===== config.mk =====
export PLATFORM = ihp-sg13g2
export DESIGN_NAME = emu_ctrl
export DESIGN_NICKNAME = d
export VERILOG_FILES = /design/src/rtl/emu_pkg.sv /design/src/rtl/emu_ce_div.sv /design/src/rtl/emu_ctrl.sv
export SDC_FILE = /design/constraint.sdc
export NUM_CORES = 1
export LEC_CHECK = 0
export BUFFER_PORTS_ARGS = -buffer_cell sg13g2_buf_2
export CAP_MARGIN = 5
export CORE_MARGIN = 22
export CORE_UTILIZATION = 53
export CTS_CLUSTER_DIAMETER = 50
export DETAILED_ROUTE_END_ITERATION = 8
export GPL_ROUTABILITY_DRIVEN = 0
export HOLD_SLACK_MARGIN = 0.08
export PLACE_DENSITY_LB_ADDON = 0.25
export SYNTH_ARGS = -nofsm -noshare
export SYNTH_HDL_FRONTEND = slang
export SYNTH_SLANG_ARGS = --single-unit

===== constraint.sdc =====
create_clock -name i_clk -period 1.7 [get_ports i_clk]
set_clock_uncertainty 0.1 [all_clocks]
set_input_delay 0.085 -clock i_clk [delete_from_list [all_inputs] [get_ports i_clk]]
set_output_delay 0.085 -clock i_clk [all_outputs]
set_load 0.02 [all_outputs]

===== src/rtl/emu_pkg.sv =====
// Shared types and default constants for the emulator core controller.
package emu_pkg;

  typedef enum logic [1:0] {
    ST_RESET = 2'd0,
    ST_IDLE  = 2'd1,
    ST_RUN   = 2'd2,
    ST_HALT  = 2'd3
  } emu_state_e;

  localparam int unsigned EMU_RST_HOLD    = 16;
  localparam logic [7:0]  EMU_CFG_DEFAULT = 8'b0000_1011;

endpackage


===== src/rtl/emu_ce_div.sv =====
// Clock-enable divider: reload counter, tick on the first cycle after restart.
module emu_ce_div #(
  parameter int unsigned DIV_W = 4
) (
  input  logic             clk_i,
  input  logic             rst_i,
  input  logic             restart_i,
  input  logic             turbo_i,
  input  logic [DIV_W-1:0] div_i,
  output logic             tick_o
);

  logic [DIV_W-1:0] cnt_q;
  logic [DIV_W-1:0] reload;

  // A ratio of 0 behaves as 1, so the reload value floors at zero.
  assign reload = (div_i == '0) ? '0 : div_i - DIV_W'(1);
  assign tick_o = turbo_i || (cnt_q == '0);

  always_ff @(posedge clk_i) begin
    if (rst_i || restart_i) begin
      cnt_q <= '0;
    end else if (tick_o) begin
      cnt_q <= reload;
    end else begin
      cnt_q <= cnt_q - DIV_W'(1);
    end
  end

endmodule


===== src/rtl/emu_ctrl.sv =====
// Emulated-core controller: reset hold, run/pause, divided clock enable, cycle budget.
// Optional cycle-budget watchdog (HALT / o_done) enabled by defining EMU_WATCHDOG_EN.
module emu_ctrl
  import emu_pkg::*;
#(
  parameter int unsigned      CFG_W       = 8,
  parameter logic [CFG_W-1:0] CFG_DEFAULT = CFG_W'(EMU_CFG_DEFAULT),
  parameter int unsigned      RST_HOLD    = EMU_RST_HOLD,
  parameter int unsigned      DIV_W       = 4,
  parameter int unsigned      CNT_W       = 32
) (
  input  logic             i_clk,
  input  logic             i_reset,
  input  logic             i_turbo,
  input  logic [DIV_W-1:0] i_div,
  input  logic [CFG_W-1:0] i_cfg_sw,
  input  logic             i_cfg_wr,
  input  logic             i_run,
  input  logic [CNT_W-1:0] i_cycle_limit,
  output logic             o_core_reset_n,
  output logic             o_core_ce,
  output logic [CFG_W-1:0] o_cfg_sw,
  output logic [CNT_W-1:0] o_cycles,
  output logic [1:0]       o_state,
  output logic             o_done
);

  localparam int unsigned HOLD_W = $clog2(RST_HOLD + 1);

  emu_state_e       state_q;
  logic [HOLD_W-1:0] hold_q;
  logic [CFG_W-1:0] cfg_q;
  logic [CNT_W-1:0] cycles_q;
  logic             done_q;
  logic             core_rst_n_q;

  logic             div_tick;
  logic [CNT_W-1:0] cycles_inc;
  logic             limit_hit;

  emu_ce_div #(.DIV_W(DIV_W)) u_ce_div (
    .clk_i     (i_clk),
    .rst_i     (i_reset),
    .restart_i (state_q != ST_RUN),
    .turbo_i   (i_turbo),
    .div_i     (i_div),
    .tick_o    (div_tick)
  );

  assign o_core_ce  = (state_q == ST_RUN) && div_tick;
  assign cycles_inc = (&cycles_q) ? cycles_q : cycles_q + CNT_W'(1);

`ifdef EMU_WATCHDOG_EN
  assign limit_hit = (i_cycle_limit != '0) && (cycles_inc == i_cycle_limit);
  assign o_done    = done_q;
`else
  logic unused_wdog;
  assign limit_hit   = 1'b0;
  assign o_done      = 1'b0;
  assign unused_wdog = ^{i_cycle_limit, done_q};
`endif

  // Reset beats a config write; a config write beats every FSM transition.
  always_ff @(posedge i_clk) begin
    if (i_reset) begin
      state_q      <= ST_RESET;
      hold_q       <= HOLD_W'(RST_HOLD);
      cfg_q        <= CFG_DEFAULT;
      cycles_q     <= '0;
      done_q       <= 1'b0;
      core_rst_n_q <= 1'b0;
    end else if (i_cfg_wr) begin
      state_q      <= ST_RESET;
      hold_q       <= HOLD_W'(RST_HOLD);
      cfg_q        <= i_cfg_sw;
      cycles_q     <= '0;
      done_q       <= 1'b0;
      core_rst_n_q <= 1'b0;
    end else begin
      case (state_q)
        ST_RESET: begin
          if (hold_q <= HOLD_W'(1)) begin
            state_q      <= ST_IDLE;
            core_rst_n_q <= 1'b1;
          end else begin
            hold_q <= hold_q - HOLD_W'(1);
          end
        end
        ST_IDLE: begin
          if (i_run) begin
            state_q <= ST_RUN;
          end
        end
        ST_RUN: begin
          if (o_core_ce) begin
            cycles_q <= cycles_inc;
          end
          // Budget exhaustion wins over a simultaneous pause.
          if (o_core_ce && limit_hit) begin
            state_q <= ST_HALT;
            done_q  <= 1'b1;
          end else if (!i_run) begin
            state_q <= ST_IDLE;
          end
        end
        ST_HALT: begin
          state_q <= ST_HALT;
        end
        default: begin
          state_q <= ST_RESET;
        end
      endcase
    end
  end

  assign o_core_reset_n = core_rst_n_q;
  assign o_cfg_sw       = cfg_q;
  assign o_cycles       = cycles_q;
  assign o_state        = 2'(state_q);

endmodule


# Yosys cells after proc, flatten, opt, wreduce, memory -nomap -nowiden
# Cells that the tools add are included.
# word_totals
reg_bits,52
inputBits,49
wordCells,38
output_inout_bits,45
# op_classes
magnitude_cmp,1
eq_ne,7
reduce_logical,12
mux,6
addsub,4
n_bitwise,2
# ops
op,n
adder 32 x 1 -> 32 bit (second input constant),1
AND reduction 32 bit,1
zero test 4 bit,2
two-way mux 4 bit,2
!= test 2 bit (second input constant),4
one-hot mux 2 bit (4 select lines),1
subtractor 4 x 1 -> 4 bit (second input constant),2
two-way mux 2 bit,3
AND reduction 3 bit,2
less-or-equal comparator 5 x 1 -> 1 bit (second input constant),1
subtractor 5 x 1 -> 5 bit (second input constant),1
== test 2 bit (second input constant),2
AND reduction 2 bit,2
== test 2 x 1 -> 1 bit (second input constant),1
zero test 2 bit,1
logical OR 1 bit,2
inverter 1 bit,2
OR reduction 2 bit,1
logical AND 1 bit,1

# Depth between registers and ports, before layout
# depth
word_depth,4
ltp_mapped,8
mapped_depth_nobuf,6

# By module
# A second synthesis with hierarchy kept.
# hier_totals
hier_cells,300
hier_area_um2,4976.9
# modules_own_cells
mod,area_each_um2,seq_area_each_um2,cells_per_inst,n_inst
emu_ctrl,4488.8,2351.5,268,1
emu_ce_div,488.0,196.0,32,1

# Least setup slack after synthesis
# OpenSTA, ideal clock, no wires.
# synth_timing
kind,register -> register
start,reg cycles_q[19] (netlist: o_cycles[19])
end,reg cycles_q[4] (netlist: o_cycles[4])
required_time_ns,1.475
path_slack_ns,0.156
setup_ns,0.125
path_stages_with_launch,8
path_buffers,2
arrival_time_ns,1.320
synth_period_minus_slack_ns,1.544
path_cell_list,dfrbpq_1 -> nand4_1 -> or4_1 -> buf_4 -> nor4_2 -> buf_8 -> or3_2 -> a21oi_2
# synth_via
elab_chain_cells,3
# synth_rtl
item,line_no,rtl
"start, declared",emu_ctrl.sv:33,logic [CNT_W-1:0] cycles_q;
"start signal, assigned",emu_ctrl.sv:96,cycles_q <= cycles_inc;
AND reduction 32 bit,emu_ctrl.sv:51,assign cycles_inc = (&cycles_q) ? cycles_q : cycles_q + CNT_W'(1);
inverter 1 bit (no line),n/a,
AND reduction 3 bit (no line),n/a,
# Every way passes these cells.
# A chain may end at the register's enable or synchronous reset.

# Final worst setup path
# layout_timing
start,reg u_ce_div.cnt_q[0]
end,reg cycles_q[10] (netlist: o_cycles[10])
# layout_via
elab_chain_cells,4
# layout_rtl
item,line_no,rtl
"start, declared",emu_ce_div.sv:13,logic [DIV_W-1:0] cnt_q;
"start signal, assigned",emu_ce_div.sv:24,cnt_q <= reload;
"start signal, assigned",emu_ce_div.sv:26,cnt_q <= cnt_q - DIV_W'(1);
zero test 4 bit,emu_ce_div.sv:18,assign tick_o = turbo_i || (cnt_q == '0);
logical OR 1 bit,emu_ce_div.sv:18,
logical AND 1 bit,emu_ctrl.sv:50,assign o_core_ce = (state_q == ST_RUN) && div_tick;
AND reduction 3 bit (no line),n/a,
# Every way passes these cells.

==> qor_table.md <==
| Quantity | Value |
| --- | --- |
| Run status | completed |
| End point of the critical path | o_cycles[10] |
| Die ar. | 0.0208 mm² |
| Path category of the worst min-delay check | input pin to flip-flop |
| HPWL reported at the end of detailed placement | 8320 µm |
| Final critical-path share of the clock period | 0.929 |
| Register Area | 0.00255 mm² |
| Post-detailed-route via-to-cell ratio | 5.76 |
| I/O pin cnt | 94 |
| Pwr Total | 2.30 mW |
| Share of layout cells above drive strength 1 | 0.180 |
| Total congestion overflow | 0 |
| Combined area of the multi-input logic cells | 0.00250 mm² |
| Final-layout setup total negative slack | 0 ps |
| Worst VDD drop | 3410 µV |
| Std cell rows | 26 |
| Chip width | 144 µm |
| Register bit count reported by yosys | 52 |
| DRC errors left | 0 |
| Final setup viols | 0 |
| Mean post-synth cell area | 15.9 µm² |
| Total vias in the final route | 2843 |
| Required @ worst endpoint | 1720 ps |
| Clk network pwr share | 0.204 |
| Post-synthesis instance total | 334 |
| Starting Density | 0.543 |
| PD cells | 337 mW/mm² |
| Internal power contribution | 1.95 mW |
| Number of max-fanout violations in the final report | 0 |
| Max capacitance violation total | 0 |
| Commonest cells after routing, fill and taps aside | 61 x sg13g2_buf_2, 52 x sg13g2_dfrbpq_1, 52 x sg13g2_tiehi |
| Yosys warnings | 1 |
| Switching power | 0.355 mW |
| Wire length of the first global-routing pass | 17600 µm |
| Sequential-to-total area share from yosys stat | 0.478 |
| Number of sinks on the clock net | 52 |
| Via count of the first global-routing pass | 2745 |
| Post-Synthesis Cell Area | 0.00533 mm² |
| Final routed wirelength across all metal layers | 11100 µm |
| Net count of the finished layout | 541 |
| Minimum clock period | 1580 ps |
| Final max-slew violation count | 0 |
| Worst-margin pin slew | 359 ps |
| Post-DRT Antenna Nets | 0 |
| Setup CP Type | flip-flop to flip-flop |
| Total of fill cells in the finished design | 487 |
| Synth unique cells | 38 |
| 1st-pass router iterations | 4 |
| Switching part of the total | 0.154 |
| Timing-limited maximum frequency | 633 MHz |
| Most frequent standard cell in the layout excluding fill and tap cells | sg13g2_buf_2 |
| CTS tree | built |
| RSZ-0062 raised after global routing | false |
| CTS Root Cell | sg13g2_buf_4 |
| Terminus of the critical flop-to-flop path | o_cycles[10] |
| Register-to-register setup slack | 120 ps |
| Tap Cells | 0 |
| Die Height | 144 µm |
| Endpoint kind of the worst setup timing path | flip-flop |
| CP Launch Point | u_ce_div.cnt_q[0] |
| Clock buffer count from CTS | 9 |
| Global-route usage over all layers | 0.0730 |
| Port buffer count | 60 |
| Hold violation total from the final report | 0 |
| Path depth of the worst reg2reg path | 7 |
| Antenna diodes | 0 |
| Final core occ | 0.695 |
| Max transition margin | 0.857 |
| Pin count of the biggest net entering global routing | 9 |
| Iteration-0 DRC count of the detailed router | 252 |
| Syn-to-layout area delta | 28.0% |
| Endpoint arrival time on the critical path | 1600 ps |
| Peak fanout along the critical path | 8 |
| Later-pin clock latency in the skew report | 240 ps |
| Buffer levels on the longest clock path | 2 |
| Flop pwr share | 0.729 |
| Comb pwr share | 0.066 |
| Depth of the CTS H-tree | 3 |
| Clock transition time at the flip-flop clock pins of the worst setup and hold paths | 50 ps |
| Wire length per cell | 22.5 µm |
| Critical path launch point type | flip-flop |
| FF-to-FF Start | u_ce_div.cnt_q[0] |
| Leak pwr | 220 nW |
| Floorplan Core Area | 0.00981 mm² |
| Antenna violations before repair | 0 |
[through the flow]
step	instance area, µm²	setup slack [ps]	cells	hold WS (ps)
floorplan	5700	156	385	71.5
global placement	6290	157	458	153
detailed placement	6290	116	458	154
CTS	6810	90.7	494	89.4
global route	6820	5.90	494	124
finish	6820	121	494	112
[per-layer routing]
metal   track usage  up-vias  wire length, µm
Metal4      0.00220        0              490
Metal5            0        -                0
Metal2        0.203     1247             6270
Metal1            -     1496                -
Metal3        0.101      100             4360
[worst min-delay path by stage]
stage	start	end	slack (ps)	cells after the start
3_5_place_dp	i_run	o_state[0]	150	2
6_report	i_cfg_wr	o_cycles[29]	110	4
2_1_floorplan	i_run	o_state[0]	70	1
5_1_grt	i_div[2]	u_ce_div.cnt_q[1]	120	5
3_3_place_gp	i_run	o_state[0]	150	2
4_1_cts	i_cfg_wr	o_cfg_sw[0]	90	3
[synth_stat cells, drive strengths merged]
master | instances | area, µm²
a21o | 3 | 38.1
a21oi | 34 | 336
a221oi | 5 | 72.6
a22oi | 1 | 10.8
and2 | 4 | 36.3
and3 | 5 | 63.5
and4 | 1 | 14.5
buf | 17 | 171
dfrbpq | 52 | 2550
inv | 16 | 88.9
mux2 | 7 | 127
nand2 | 26 | 189
nand2b | 9 | 81.6
nand3 | 20 | 181
nand3b | 4 | 50.8
nand4 | 13 | 142
nor2 | 31 | 229
nor2b | 4 | 36.3
nor3 | 17 | 176
nor4 | 11 | 142
o21ai | 24 | 218
or2 | 6 | 56.2
or3 | 14 | 189
or4 | 4 | 58.1
tiehi | 1 | 7.26
tielo | 1 | 7.26
xnor2 | 3 | 43.5
xor2 | 1 | 14.5
[critical path, cell delays in order (launching register included)]
cell and delay, ps:
sg13g2_dfrbpq_1 230, sg13g2_or4_1 240, sg13g2_a21o_1 200, sg13g2_inv_2 70, sg13g2_buf_1 180, sg13g2_nand4_1 220, sg13g2_a21oi_1 120, sg13g2_nor2b_1 100
[registers in the layout (all words and copies together) (netlist names)]
register / cells
o_state: 2
o_cycles: 32
hold_q: 5
u_ce_div.cnt_q: 4
o_cfg_sw: 8
o_core_reset_n: 1
[repair_timing]
action / in CTS / in global routing
setup buffers: 0 / 0
hold buffers: 23 / 0
endpoints found under the hold margin: 16 / 0
resized for setup: 0 / 1
setup endpoints to repair: 0 / 2
[kinds of logic (layout without fill, tap and decap cells)]
family	after synthesis	in the layout	synth area share
compound gates	67	67	0.127
xor+xnor	4	4	0.0109
simple gates	169	169	0.309
mux	7	7	0.0239
buf+inv	33	142	0.0487
other cells	2	53	0.00273
flops	52	52	0.478
[power by group through the flow]
stage,Sequential (mW),Combinational [mW],Clock [mW]
detailed placement,1.70,0.117,0
CTS,1.68,0.148,0.484
finish,1.68,0.152,0.470
global placement,1.70,0.113,0
floorplan,1.71,0.0713,0
global route,1.68,0.167,0.528
[area by class of cell]
class	instances	area share
Clock buffer	9	0.0192
Clock inverter	4	0.00319
Inverter	16	0.0130
Multi-Input combinational cell	247	0.367
Sequential cell	52	0.374
Tie cell	53	0.0564
Timing Repair Buffer	113	0.167
Note: power is estimated with default switching activity, not from simulation.
